`src/rtl/uart_pkg.sv`:
```
// Shared definitions for the parametrised UART byte FIFO.
//   OVR_CNT_W      : width of the dropped-write counter
//   lvl_w()        : width of an occupancy value able to hold 0..depth
//   fifo_params_ok : legality check for the FIFO parameter set
package uart_pkg;

  localparam int OVR_CNT_W = 16;

  // Occupancy needs one bit more than the pointers so that "full" (== depth)
  // is representable.
  function automatic int lvl_w(input int depth);
    return $clog2(depth) + 1;
  endfunction

  function automatic bit fifo_params_ok(input int data_w, input int depth,
                                        input int af_level, input int ae_level,
                                        input int drop_on_full);
    bit ok;
    ok = (data_w >= 1) && (depth >= 2) && ((depth & (depth - 1)) == 0);
    ok = ok && (af_level >= 1) && (af_level <= depth);
    ok = ok && (ae_level >= 0) && (ae_level <= depth - 1);
    ok = ok && ((drop_on_full == 0) || (drop_on_full == 1));
    return ok;
  endfunction

endpackage

```
`src/rtl/uart_fifo_ram.sv`:
```
// Simple dual-port storage for the UART FIFO.
//   clk_i   : clock, write on rising edge
//   we_i    : write enable
//   waddr_i : write address
//   wdata_i : write data
//   raddr_i : read address
//   rdata_o : read data, combinational from raddr_i
// Asynchronous read keeps the FIFO first-word fall-through; a registered-output
// RAM can replace this later if the control adds a prefetch stage.
module uart_fifo_ram #(
  parameter int DATA_W = 8,
  parameter int DEPTH  = 16
) (
  input  logic                     clk_i,
  input  logic                     we_i,
  input  logic [$clog2(DEPTH)-1:0] waddr_i,
  input  logic [DATA_W-1:0]        wdata_i,
  input  logic [$clog2(DEPTH)-1:0] raddr_i,
  output logic [DATA_W-1:0]        rdata_o
);

  logic [DATA_W-1:0] mem_q [DEPTH];

  always_ff @(posedge clk_i) begin
    if (we_i) mem_q[waddr_i] <= wdata_i;
  end

  assign rdata_o = mem_q[raddr_i];

endmodule

```
`src/rtl/uart_fifo_param.sv`:
```
// Parametrised first-word fall-through UART byte FIFO.
//   aclk, areset            : clock, synchronous active-high reset
//   flush                   : clear contents (peak/overrun state kept)
//   wrvalid/wrready/wrdata  : write handshake
//   rdvalid/rdready/rddata  : read handshake, rddata valid while rdvalid
//   empty/full              : level == 0 / level == DEPTH
//   almost_full/almost_empty: level >= AF_LEVEL / level <= AE_LEVEL
//   level                   : current occupancy 0..DEPTH
//   peak_level, peak_clr    : high-water mark, reload with current level
//   overrun, overrun_cnt    : sticky drop flag and saturating drop count
//   ovr_clr                 : clear overrun state
// All status outputs decode registered state only.
module uart_fifo_param
  import uart_pkg::*;
#(
  parameter int DATA_W       = 8,
  parameter int DEPTH        = 16,
  parameter int AF_LEVEL     = DEPTH - 2,
  parameter int AE_LEVEL     = 2,
  parameter int DROP_ON_FULL = 0
) (
  input  logic                      aclk,
  input  logic                      areset,
  input  logic                      flush,
  input  logic                      wrvalid,
  output logic                      wrready,
  input  logic [DATA_W-1:0]         wrdata,
  output logic                      rdvalid,
  input  logic                      rdready,
  output logic [DATA_W-1:0]         rddata,
  output logic                      empty,
  output logic                      full,
  output logic                      almost_full,
  output logic                      almost_empty,
  output logic [lvl_w(DEPTH)-1:0]   level,
  output logic [lvl_w(DEPTH)-1:0]   peak_level,
  input  logic                      peak_clr,
  output logic                      overrun,
  output logic [OVR_CNT_W-1:0]      overrun_cnt,
  input  logic                      ovr_clr
);

  localparam int AW   = $clog2(DEPTH);
  localparam int LW   = lvl_w(DEPTH);
  localparam bit DROP = (DROP_ON_FULL != 0);

  if (!fifo_params_ok(DATA_W, DEPTH, AF_LEVEL, AE_LEVEL, DROP_ON_FULL)) begin : g_param_err
    $error("uart_fifo_param: illegal parameter set");
  end

  logic [AW-1:0]        wr_ptr_q, wr_ptr_d, rd_ptr_q, rd_ptr_d;
  logic [LW-1:0]        level_q, level_d, peak_q, peak_d;
  logic                 ovr_q, ovr_d;
  logic [OVR_CNT_W-1:0] ovr_cnt_q, ovr_cnt_d;
  logic                 write_fire, read_fire, drop, move_wr, move_rd;

  assign empty        = (level_q == '0);
  assign full         = (level_q == LW'(DEPTH));
  assign almost_full  = (level_q >= LW'(AF_LEVEL));
  assign almost_empty = (level_q <= LW'(AE_LEVEL));
  assign rdvalid      = !empty;
  assign wrready      = DROP ? 1'b1 : !full;
  assign level        = level_q;
  assign peak_level   = peak_q;
  assign overrun      = ovr_q;
  assign overrun_cnt  = ovr_cnt_q;

  always_comb begin
    write_fire = wrvalid && wrready && !full;
    read_fire  = rdvalid && rdready;
    // In drop mode a write while full is lost even if a read frees a slot now.
    drop       = DROP && wrvalid && full;
    // Flush overrides any same-cycle data movement.
    move_wr    = write_fire && !flush;
    move_rd    = read_fire && !flush;

    wr_ptr_d = flush ? '0 : wr_ptr_q + AW'(move_wr);
    rd_ptr_d = flush ? '0 : rd_ptr_q + AW'(move_rd);
    level_d  = flush ? '0 : level_q + LW'(move_wr) - LW'(move_rd);

    if (peak_clr || (level_d > peak_q)) peak_d = level_d;
    else                                peak_d = peak_q;

    ovr_d     = ovr_q;
    ovr_cnt_d = ovr_cnt_q;
    if (ovr_clr) begin
      ovr_d     = 1'b0;
      ovr_cnt_d = '0;
    end else if (drop && !flush) begin
      ovr_d = 1'b1;
      if (ovr_cnt_q != '1) ovr_cnt_d = ovr_cnt_q + 1'b1;
    end
  end

  always_ff @(posedge aclk) begin
    if (areset) begin
      wr_ptr_q  <= '0;
      rd_ptr_q  <= '0;
      level_q   <= '0;
      peak_q    <= '0;
      ovr_q     <= 1'b0;
      ovr_cnt_q <= '0;
    end else begin
      wr_ptr_q  <= wr_ptr_d;
      rd_ptr_q  <= rd_ptr_d;
      level_q   <= level_d;
      peak_q    <= peak_d;
      ovr_q     <= ovr_d;
      ovr_cnt_q <= ovr_cnt_d;
    end
  end

  uart_fifo_ram #(
    .DATA_W (DATA_W),
    .DEPTH  (DEPTH)
  ) u_ram (
    .clk_i   (aclk),
    .we_i    (move_wr),
    .waddr_i (wr_ptr_q),
    .wdata_i (wrdata),
    .raddr_i (rd_ptr_q),
    .rdata_o (rddata)
  );

endmodule

```
`config.mk`:
```
export PLATFORM = ihp-sg13g2
export DESIGN_NAME = uart_fifo_param
export DESIGN_NICKNAME = d
export VERILOG_FILES = /design/src/rtl/uart_pkg.sv /design/src/rtl/uart_fifo_ram.sv /design/src/rtl/uart_fifo_param.sv
export SDC_FILE = /design/constraint.sdc
export NUM_CORES = 1
export LEC_CHECK = 0
export ABC_AREA = 1
export BUFFER_PORTS_ARGS = -buffer_cell sg13g2_buf_2
export CORE_MARGIN = 17
export CORE_UTILIZATION = 34
export CTS_CLUSTER_SIZE = 4
export DETAILED_ROUTE_END_ITERATION = 7
export GPL_TIMING_DRIVEN = 1
export HOLD_SLACK_MARGIN = 0.1
export SLEW_MARGIN = 15
export SYNTH_ARGS = -nofsm -noshare
export SYNTH_HDL_FRONTEND = slang
export SYNTH_SLANG_ARGS = --single-unit
```
`constraint.sdc`:
```
create_clock -name aclk -period 2.6 [get_ports aclk]
set_input_delay 0.65 -clock aclk [delete_from_list [all_inputs] [get_ports aclk]]
set_output_delay 0.65 -clock aclk [all_outputs]
set_load 0.02 [all_outputs]
```
Word-level counts from Yosys, hierarchy flattened
Memory sizes are Yosys's and may differ from the RTL's. A register that Yosys moved wholly into a read port is not among the register bits.
Cells that the tools add are included.
{"block": "classes", "order_cmp": 3, "reduce_logical": 11, "n_mux": 4, "eq_ne": 1, "addsub": 4}
{"operator": "4-bit by 1-bit adder with 4-bit output", "n": 2}
{"operator": "5-bit by 1-bit adder with 5-bit output", "n": 1}
{"operator": "5-bit equality test (second input constant)", "n": 1}
{"operator": "5-bit by 4-bit greater-or-equal comparator with 1-bit output (second input constant)", "n": 1}
{"operator": "5-bit greater-than comparator", "n": 1}
{"operator": "5-bit by 2-bit less-or-equal comparator with 1-bit output (second input constant)", "n": 1}
{"operator": "1-bit logical AND", "n": 5}
{"operator": "5-bit logical NOT", "n": 1}
{"operator": "5-bit 2-to-1 mux", "n": 1}
{"operator": "5-bit by 1-bit subtractor with 5-bit output", "n": 1}
{"operator": "4-bit 2-to-1 mux", "n": 1}
{"operator": "1-bit logical NOT", "n": 3}
{"operator": "1-bit 2-to-1 mux", "n": 2}
{"operator": "2-bit OR reduction", "n": 1}
{"operator": "1-bit logical OR", "n": 1}
{"block": "totals", "mem_bits_rw": 128, "reg_bits": 18, "input_bits": 15, "output_inout_bits": 41, "word_cells": 28, "mem_count": 1}
{"name": "u_ram.mem_q", "depth": 16, "word_bits": 8, "rd": 1, "rd_ports_with_merged_regs": 1, "write_ports": 1, "line": "uart_fifo_ram.sv:22", "rtl": "logic [DATA_W-1:0] mem_q [DEPTH];"}

Depth between registers and ports, before layout
Gate-level depths: netlist (run 1).
{"block": "logic_depth", "ltp_word": 10, "depth_mapped": 18, "ltp_nobuf": 18}

By module
Synthesis (run 1) repeated with hierarchy kept, for this count alone.
{"block": "unflattened", "hier_cells": 946, "hier_area_um2": 13831.2}
{"module": "uart_fifo_ram", "area_per_inst_um2": 11737.4, "instances": 1, "cells_each": 773, "seq_area_each_um2": 6270.6}
{"module": "uart_fifo_param", "area_per_inst_um2": 2093.8, "instances": 1, "cells_each": 173, "seq_area_each_um2": 881.8}

Worst setup path after synthesis (run 1)
Ideal clock, no wire load.
{"block": "synth_timing", "path_type": "in2reg", "from": "in flush", "to": "reg peak_q[0] (netlist: peak_level[0])", "n_path_buf": 1, "cell_stages": 16, "setup_time_ns": 0.120, "required_time_ns": 2.480, "slack_ns": 0.648, "arrival_ns": 1.832, "path_cell_list": "inv_2 > nand3_1 > nor2b_2 > nor2_1 > nor2_2 > nand3_1 > nand2_1 > nand2_1 > nand2_2 > nand2_1 > nand3_1 > buf_4 > nand3_1 > nand2_1 > nand2_1 > nor2b_1"}
{"block": "synth_via", "elab_chain_len": 7, "elab_cells_between_ends": 8, "classes_between": "2 x add/sub; 1 x order compare; 1 x mux; 4 x reduce/logical"}
{"element": "start: declaration", "line": "uart_fifo_param.sv:24", "rtl": "input logic flush,"}
{"element": "1-bit logical NOT"}
{"element": "1-bit logical AND", "line": "uart_fifo_param.sv:74", "rtl": "move_wr = write_fire && !flush;"}
{"element": "5-bit by 1-bit adder with 5-bit output", "line": "uart_fifo_param.sv:79", "rtl": "level_d = flush ? '0 : level_q + LW'(move_wr) - LW'(move_rd);"}
{"element": "5-bit by 1-bit subtractor with 5-bit output", "line": "uart_fifo_param.sv:79"}
{"element": "5-bit 2-to-1 mux *", "line": "uart_fifo_param.sv:79"}
{"element": "5-bit greater-than comparator", "line": "uart_fifo_param.sv:81", "rtl": "if (peak_clr || (level_d > peak_q)) peak_d = level_d;"}
{"element": "1-bit logical OR", "line": "uart_fifo_param.sv:81"}
{"element": "end signal: assignment", "line": "uart_fifo_param.sv:107", "rtl": "peak_q <= peak_d;"}
{"element": "end: declaration", "line": "uart_fifo_param.sv:52", "rtl": "logic [LW-1:0] level_q, level_d, peak_q, peak_d;"}
Mark *: on every way between the ends. The rest lies on a longest branch, timed or not.
A chain may end at the register's enable or synchronous reset.

==> results of run 1 <==
logic make-up after synthesis:
kind of cell,Yosys count,synth area share (%)
compound gates,226,15.6
flops,146,54.5
buf+inv,153,7.43
other cells,2,0.111
xor+xnor,1,0.111
simple gates,363,22.2
worst max-delay path, cell delays in order (launching register included):
cell      delay [ns]
dfrbpq_1        0.24
buf_1           0.21
buf_1           0.20
buf_1           0.19
a21oi_1         0.10
o21ai_1         0.06
nand3_1         0.13
nand3_1         0.07
nand2_1         0.08
buf_2           0.12
worst paths after layout:
check                      from                 end  cells past startpoint
min          u_ram.mem_q[12][2]  u_ram.mem_q[12][2]                      2
min reg2reg  u_ram.mem_q[12][2]  u_ram.mem_q[12][2]                      2
max                 rd_ptr_q[0]           rddata[6]                      9
max reg2reg            level[1]       peak_level[3]                     15
layout by cell type (no fill, tap or decap):
cell	count
nor2b_1	8
nor2_2	4
xor2_1	1
dfrbpq_1	146
a22oi_1	2
inv_1	96
nand3_1	79
o21ai_1	173
tiehi	146
nand2b_1	25
buf_8	33
and2_1	5
buf_2	39
nor2_1	26
nor2b_2	2
inv_2	1
nor3_1	9
buf_1	81
tielo	17
a21oi_1	51
nand4_1	6
nand2_1	196
buf_16	16
nand2_2	3
per-stage QoR:
stage	setup WS, ns	hold slack (ns)	instance area (µm²)	util, %
2_1_floorplan	0.648	0.266	14300	-
4_1_cts	0.125	0.286	16300	43.2
3_3_place_gp	0.313	0.275	14700	39.0
3_5_place_dp	0.283	0.279	14700	39.0
5_1_grt	0.0195	0.296	16300	43.2
6_report	0.182	0.284	16300	43.2
per-layer routing:
layer | wire length [µm] | global-route usage (%) | vias to the layer above
Metal5 | 3 | 0 | -
Metal4 | 416 | 0 | 2
Metal3 | 10700 | 10.1 | 82
Metal2 | 13600 | 15.7 | 2680
Metal1 | - | - | 3394
timing repair:
action,in CTS,in global routing
gates resized for setup,0,1
hold buffers,0,0
endpoints found under the setup margin,0,1
sequential cells by signal, summed over array words and instances, names as in the netlist:
signal       count
level            5
peak_level       5
rd_ptr_q         4
u_ram.mem_q    128
wr_ptr_q         4
where the power goes:
part | internal [mW] | total [mW] | switching (mW)
Clock | 1.84 | 2.63 | 0.794
Combinational | 0.0749 | 0.235 | 0.160
Sequential | 3.11 | 3.14 | 0.0238
Total | 5.03 | 6.01 | 0.977
area by class of cell:
type | instances | area, µm²
fillers | 2348 | 21500
flip-flops and latches | 146 | 7150
multi-input cells | 590 | 4990
clock buffers | 49 | 1500
tie cells | 163 | 1180
repair buffers | 120 | 942
inverters | 83 | 454
clock inverters | 14 | 76.2
==> impl_metrics.json, run 1 <==
{
  "vias_per_cell": 5.29,
  "synth-seq-cells": 146,
  "tns_ns": 0,
  "ys.flop_type": "dfrbpq_1",
  "rows": 51,
  "finalClockSkew_ns": 0.00442,
  "setup_viol": 0,
  "power.leakage_nw": 1410,
  "gp_congestion": 0.465,
  "antenna_found_initial": 0,
  "endpoint_kind": "primary output",
  "track_usage_pct": 6.30,
  "grt_pass1_vias": 6274,
  "min_period_ns": 2.42,
  "cp_data_required_time_ns": 1.95,
  "drive_gt1_share_pct": 8.41,
  "yosysTopAreaCell": "dfrbpq_1",
  "synth_cell_types": 22,
  "rsz0062_at_grt": "no",
  "cts-root-buf": "buf_8",
  "timing.final.crit_share_pct": 93.0,
  "status": "finished with violations",
  "cts_tree": "built",
  "slew_viol_final": 0,
  "synth_top_area_share_pct": 54.5,
  "crit_type": "register to primary output",
  "arrival_ns": 1.77,
  "nNetsFinal": 1168,
  "cts_sinks": 146,
  "wl_per_cell_um": 21.3,
  "ant_nets": 0,
  "final_cells": 1165,
  "worst-r2r-setup-slack_ns": 0.66,
  "syn_area_per_cell_um2": 14.7,
  "area_growth_pct": 24.1,
  "violations": "fanout limit",
  "dieArea_um2": 53100,
  "clock_latency_ns": 0.37,
  "ctsHtreeMaxLevel": 5,
  "postCtsSetupRepairBufs": 0,
  "fmax_mhz": 413,
  "syn-instance-count": 891,
  "ios": 56,
  "fp.dieH_um": 231,
  "synth_commonest_cells": "nand2_1, o21ai_1, dfrbpq_1, inv_1, nand3_1",
  "num_tap_cells": 0,
  "hp-class": "register to register",
  "critPathMaxFanout": 8,
  "numCtsBuffers": 49,
  "initial_utilization_pct": 34.8,
  "n_antenna_cell": 0,
  "die_w_um": 231,
  "ir_drop_uv": 4680,
  "drc_errors": 0,
  "grt-ovfl-total": 0,
  "vias": 6158,
  "cp-start-kind": "register",
  "place_hpwl_um": 18900,
  "cap_violations": 0,
  "netlist_area_um2": 13100,
  "drt_first_iter_violations": 220,
  "path_clk_slew_ns": 0.03,
  "tightest_slew_ns": 0.337,
  "coreArea_um2": 37800,
  "yosysMostFrequentCell": "nand2_1",
  "synth.area.top_cells": "dfrbpq_1, o21ai_1, nand2_1, nand3_1, buf_1",
  "pwr_density_cell_nw_per_um2": 368,
  "routed_wirelength_um": 24800,
  "io_buffers": 37,
  "drt-pass1-iter-count": 4,
  "yosysSeqAreaShare_pct": 54.5,
  "fanout_violations": 1,
  "dp_cells": 1102,
  "max-slew-margin-rel_pct": 86.6,
  "yosys_warnings": 1,
  "grt_max_degree": 17,
  "grt_pass1_wl_um": 39800,
  "hold_viol": 0,
  "finalPower_mw": 6.01,
  "clockBufferDepth": 3
}
No activity file was read; power rests on OpenSTA's default activity.
==> run 2, diff against run 1 <==
- BUFFER_PORTS_ARGS: -buffer_cell sg13g2_buf_2 -> default
- DONT_BUFFER_PORTS: default -> 1
==> run 2 against run 1 <==
Effect of this change:
- die area stayed put
- non-clock buffer count is 40 lower
- largest power group unchanged
- sequential share of layout area is 0.97 points higher
- critical endpoint is now rddata[4]
- highest routed layer is now Metal4
- largest cell class unchanged
- wire length is 0.53% higher
- first-iteration DRC count is 15% higher
- the flow still finishes with violations (fanout limit)
- core utilization is 0.94 points lower
- critical path depth is 1 lower
- final cell count is 3.4% lower
- hold slack better by 0.0024 ns
- sequential power hardly changed
- flip-flop and latch count stayed put
- total power is 0.20% lower
==> impl_metrics.json, run 2 (same netlist as run 1, synthesis figures left out) <==
{
  "drc_errors": 0,
  "cp_data_required_time_ns": 1.95,
  "power.leakage_nw": 1430,
  "ctsHtreeMaxLevel": 5,
  "seqCellArea_um2": 7150,
  "swShare_pct": 16.4,
  "fin_hold_ws_ns": 0.287,
  "largest-register": "u_ram.mem_q",
  "whs_path_depth": 2,
  "initial_utilization_pct": 34.8,
  "postCtsSetupRepairBufs": 0,
  "vias_per_cell": 5.41,
  "pwr_density_cell_nw_per_um2": 376,
  "arrival_ns": 1.75,
  "ant_nets": 0,
  "n_antenna_cell": 0,
  "final_common_cell": "nand2_1",
  "grt_pass1_vias": 6205,
  "track_usage_pct": 6.31,
  "io_buffers": 0,
  "num_tap_cells": 0,
  "seqPwrFrac_pct": 52.4,
  "tightest_slew_ns": 0.385,
  "worst-r2r-setup-slack_ns": 0.48,
  "crit_type": "register to primary output",
  "routed_wirelength_um": 24900,
  "multi_input_area_um2": 4990,
  "share_comb_of_total_power_pct": 3.3,
  "hp-class": "register to register",
  "fp.dieH_um": 231,
  "finalPower_mw": 5.99,
  "grt_pass1_wl_um": 39600,
  "timing.final.ws_setup_ns": 0.204,
  "cts_tree": "built",
  "endpoint_kind": "primary output",
  "gp_congestion": 0.463,
  "drive_gt1_share_pct": 5.60,
  "rows": 51,
  "slew_viol_final": 0,
  "hold_viol": 0,
  "wl_per_cell_um": 22.2,
  "ir_drop_uv": 7320,
  "cap_violations": 0,
  "status": "finished with violations",
  "clockBufferDepth": 3,
  "finalClockSkew_ns": 0.00623,
  "max-slew-margin-rel_pct": 84.7,
  "tns_ns": 0,
  "fanout_violations": 1,
  "place_area_um2": 14400,
  "cts_sinks": 146,
  "cts_hold_buf": 0,
  "coreArea_um2": 37800,
  "antenna_found_initial": 0,
  "setup_viol": 0,
  "design_area_um2": 15900,
  "drt-pass1-iter-count": 4,
  "clockPowerShare_pct": 44.3,
  "n_fill_cell": 2376,
  "vias": 6083,
  "min_period_ns": 2.40,
  "path_clk_slew_ns": 0.03,
  "grt_max_degree": 17,
  "ios": 56,
  "reg2reg_depth": 16,
  "ctsResizeCount": 0,
  "nNetsFinal": 1128,
  "violations": "fanout limit",
  "drt_first_iter_violations": 253,
  "preCtsSetupSlack_ns": 0.359,
  "die_w_um": 231,
  "final_cell_mix": "nand2_1, o21ai_1, dfrbpq_1, tiehi, inv_1",
  "numCtsBuffers": 49,
  "clock_latency_ns": 0.37,
  "dieArea_um2": 53100,
  "rsz0062_at_grt": "no",
  "fmax_mhz": 417,
  "critPathMaxFanout": 8,
  "power.switching_mw": 0.984,
  "place_hpwl_um": 18700,
  "grt-ovfl-total": 0,
  "cts-root-buf": "buf_8",
  "largest_reg_flops": 128,
  "p_int_mw": 5.01,
  "cp-start-kind": "register",
  "timing.final.crit_share_pct": 92.2,
  "area_growth_pct": 21.4
}
-- run 2: area by class of cell --
| class | count | area share, % |
|---|---|---|
| flip-flops and latches | 146 | 44.9 |
| clock buffers | 49 | 9.43 |
| tie cells | 163 | 7.42 |
| clock inverters | 14 | 0.478 |
| repair buffers | 80 | 3.68 |
| multi-input cells | 590 | 31.3 |
| inverters | 83 | 2.86 |
-- run 2: worst paths after layout --
kind                       from                  to
max reg2reg            level[1]       peak_level[0]
min reg2reg  u_ram.mem_q[14][4]  u_ram.mem_q[14][4]
max                 rd_ptr_q[0]           rddata[4]
min          u_ram.mem_q[14][4]  u_ram.mem_q[14][4]
-- run 2: per-stage QoR --
stage,util [%],std cells
final,42.2,1125
after global routing,42.2,1125
after CTS,42.2,1125
after detailed placement,38.0,1062
after global placement,38.0,1062
after floorplan,-,1052
-- run 2: worst max-delay path, stage by stage, from the launching register on --
cell	delay, ns
dfrbpq_1	0.26
buf_1	0.20
buf_1	0.23
buf_1	0.21
a21oi_1	0.10
o21ai_1	0.06
nand3_1	0.10
nand3_1	0.06
nand2_1	0.15
-- run 2: power by group through the flow --
stage               clock network (mW)  registers [mW]  logic (mW)
floorplan                            0            3.16       0.161
global placement                     0            3.16       0.195
detailed placement                   0            3.17       0.197
CTS                               2.68            3.14       0.198
global route                      2.79            3.14       0.232
finish                            2.65            3.14       0.200
-- run 2: routing by layer --
layer	part of all wire, %	up-vias	global-route usage (%)	routed length, µm
Metal3	42	71	9.82	10500
Metal1	-	3309	-	-
Metal2	56	2703	16.1	14000
Metal5	0	-	0	0
Metal4	1.5	0	0	386
==> run 3, diff against run 2 <==
- CELL_PAD_IN_SITES_DETAIL_PLACEMENT: default -> 1
- CELL_PAD_IN_SITES_GLOBAL_PLACEMENT: default -> 1
- PLACE_DENSITY_LB_ADDON: default -> 0.1
==> run 3 against run 2 <==
Effect of this change:
- the flow still finishes with violations (fanout limit)
- die area unchanged
- clock skew decreased by 0.00058 ns
- flip-flop and latch count unchanged
- non-clock buffer count increased by 4
- wire length increased by 7.9%
- largest cell class unchanged
- largest power group unchanged
==> impl_metrics.json, run 3 (same netlist as run 1, synthesis figures left out) <==
{
  "status": "finished with violations",
  "violations": "fanout limit",
  "swShare_pct": 16.5,
  "cp-start-kind": "register",
  "gp_congestion": 0.469,
  "drc_errors": 0,
  "hold_viol": 0,
  "multi_input_area_um2": 4990,
  "die_w_um": 231,
  "postCtsSetupRepairBufs": 0,
  "fin_util_pct": 42.3,
  "cts_hold_buf": 0,
  "antenna_found_initial": 0,
  "coreArea_um2": 37800,
  "routed_wirelength_um": 26900,
  "vias_per_cell": 5.38,
  "dieArea_um2": 53100,
  "io_buffers": 0,
  "critPathMaxFanout": 8,
  "fanout_violations": 1,
  "final_common_cell": "nand2_1",
  "nNetsFinal": 1132,
  "grt_pass1_vias": 6672,
  "drt-pass1-iter-count": 4,
  "endpoint_kind": "primary output",
  "finalClockSkew_ns": 0.00566,
  "seqCellArea_um2": 7150,
  "timing.final.ws_setup_ns": 0.241,
  "crit_type": "register to primary output",
  "n_antenna_cell": 0,
  "numCtsBuffers": 49,
  "finalPower_mw": 6.00,
  "cts-root-buf": "buf_8",
  "fmax_mhz": 424,
  "metal2_length_um": 14800,
  "min_period_ns": 2.36,
  "slew_viol_final": 0,
  "power.leakage_nw": 1330,
  "clock_latency_ns": 0.37,
  "track_usage_pct": 6.97,
  "clockPowerShare_pct": 44.3,
  "grt-ovfl-total": 0,
  "hp-class": "register to register",
  "path_clk_slew_ns": 0.02,
  "max-slew-margin-rel_pct": 81.3,
  "largest_reg_flops": 128,
  "pwr_density_cell_nw_per_um2": 375,
  "cts_sinks": 146,
  "drive_gt1_share_pct": 5.85,
  "tightest_slew_ns": 0.468,
  "ios": 56,
  "arrival_ns": 1.71,
  "route.metal3.wl_um": 11800,
  "largest-register": "u_ram.mem_q",
  "drt_first_iter_violations": 284,
  "ctsResizeCount": 0,
  "preCtsSetupSlack_ns": 0.309,
  "num_tap_cells": 0,
  "rsz0062_at_grt": "no",
  "ctsHtreeMaxLevel": 5,
  "final_cells": 1129,
  "setup_viol": 0,
  "wl_per_cell_um": 23.8,
  "dp_cells": 1066,
  "tns_ns": 0,
  "place_hpwl_um": 20900,
  "place_area_um2": 14400,
  "grt_pass1_wl_um": 43600,
  "cap_violations": 0,
  "power.switching_mw": 0.992,
  "fin_hold_ws_ns": 0.285,
  "ant_nets": 0,
  "area_growth_pct": 21.7,
  "final_cell_mix": "nand2_1, o21ai_1, dfrbpq_1, tiehi, inv_1",
  "rows": 51,
  "fp.dieH_um": 231,
  "clockBufferDepth": 3,
  "vias": 6079,
  "share_comb_of_total_power_pct": 3.4,
  "n_fill_cell": 2701,
  "seqPwrFrac_pct": 52.3,
  "p_int_mw": 5.01,
  "timing.final.crit_share_pct": 90.7,
  "grt_max_degree": 17,
  "initial_utilization_pct": 34.8,
  "cp_data_required_time_ns": 1.95,
  "ir_drop_uv": 4480,
  "metal4WireLength_um": 233,
  "design_area_um2": 16000,
  "cts_tree": "built"
}
[run 3: cell count changes in the layout (fill, tap and decap cells not counted), sizes merged]
cell and delta:
buf +4
[run 3: power by group through the flow]
stage / clock [mW] / sequential [mW] / combinational (mW)
floorplan: 0 / 3.16 / 0.161
global placement: 0 / 3.17 / 0.204
detailed placement: 0 / 3.17 / 0.205
CTS: 2.69 / 3.14 / 0.205
global route: 2.80 / 3.14 / 0.238
finish: 2.66 / 3.14 / 0.205
[run 3: area by class of cell]
| type | instances | area share, % |
|---|---|---|
| flip-flops and latches | 146 | 44.7 |
| clock inverters | 14 | 0.477 |
| tie cells | 163 | 7.40 |
| inverters | 83 | 2.85 |
| repair buffers | 84 | 3.90 |
| multi-input cells | 590 | 31.2 |
| clock buffers | 49 | 9.41 |
[run 3: worst max-delay path, stage by stage, from the launching register on]
cell and delay [ns]:
dfrbpq_1 0.26, buf_2 0.19, buf_1 0.18, buf_1 0.20, a21oi_1 0.10, o21ai_1 0.06
nand3_1 0.12, nand3_1 0.06, nand2_1 0.16
[run 3: final timing paths]
| kind | start | to | slack [ns] | cells after the start |
|---|---|---|---|---|
| setup / recovery | rd_ptr_q[0] | rddata[0] | 0.24 | 8 |
| hold / removal | u_ram.mem_q[12][3] | u_ram.mem_q[12][3] | 0.29 | 2 |
| setup reg to reg | level[1] | peak_level[2] | 0.42 | 16 |
| hold reg to reg | u_ram.mem_q[12][3] | u_ram.mem_q[12][3] | 0.29 | 2 |
[run 3: per-layer routing]
metal	track usage, %	part of all wire [%]	vias up
Metal1	-	-	3312
Metal2	17.4	55	2739
Metal3	11.2	44	28
Metal4	0.00813	0.87	0
Metal5	0	0	-
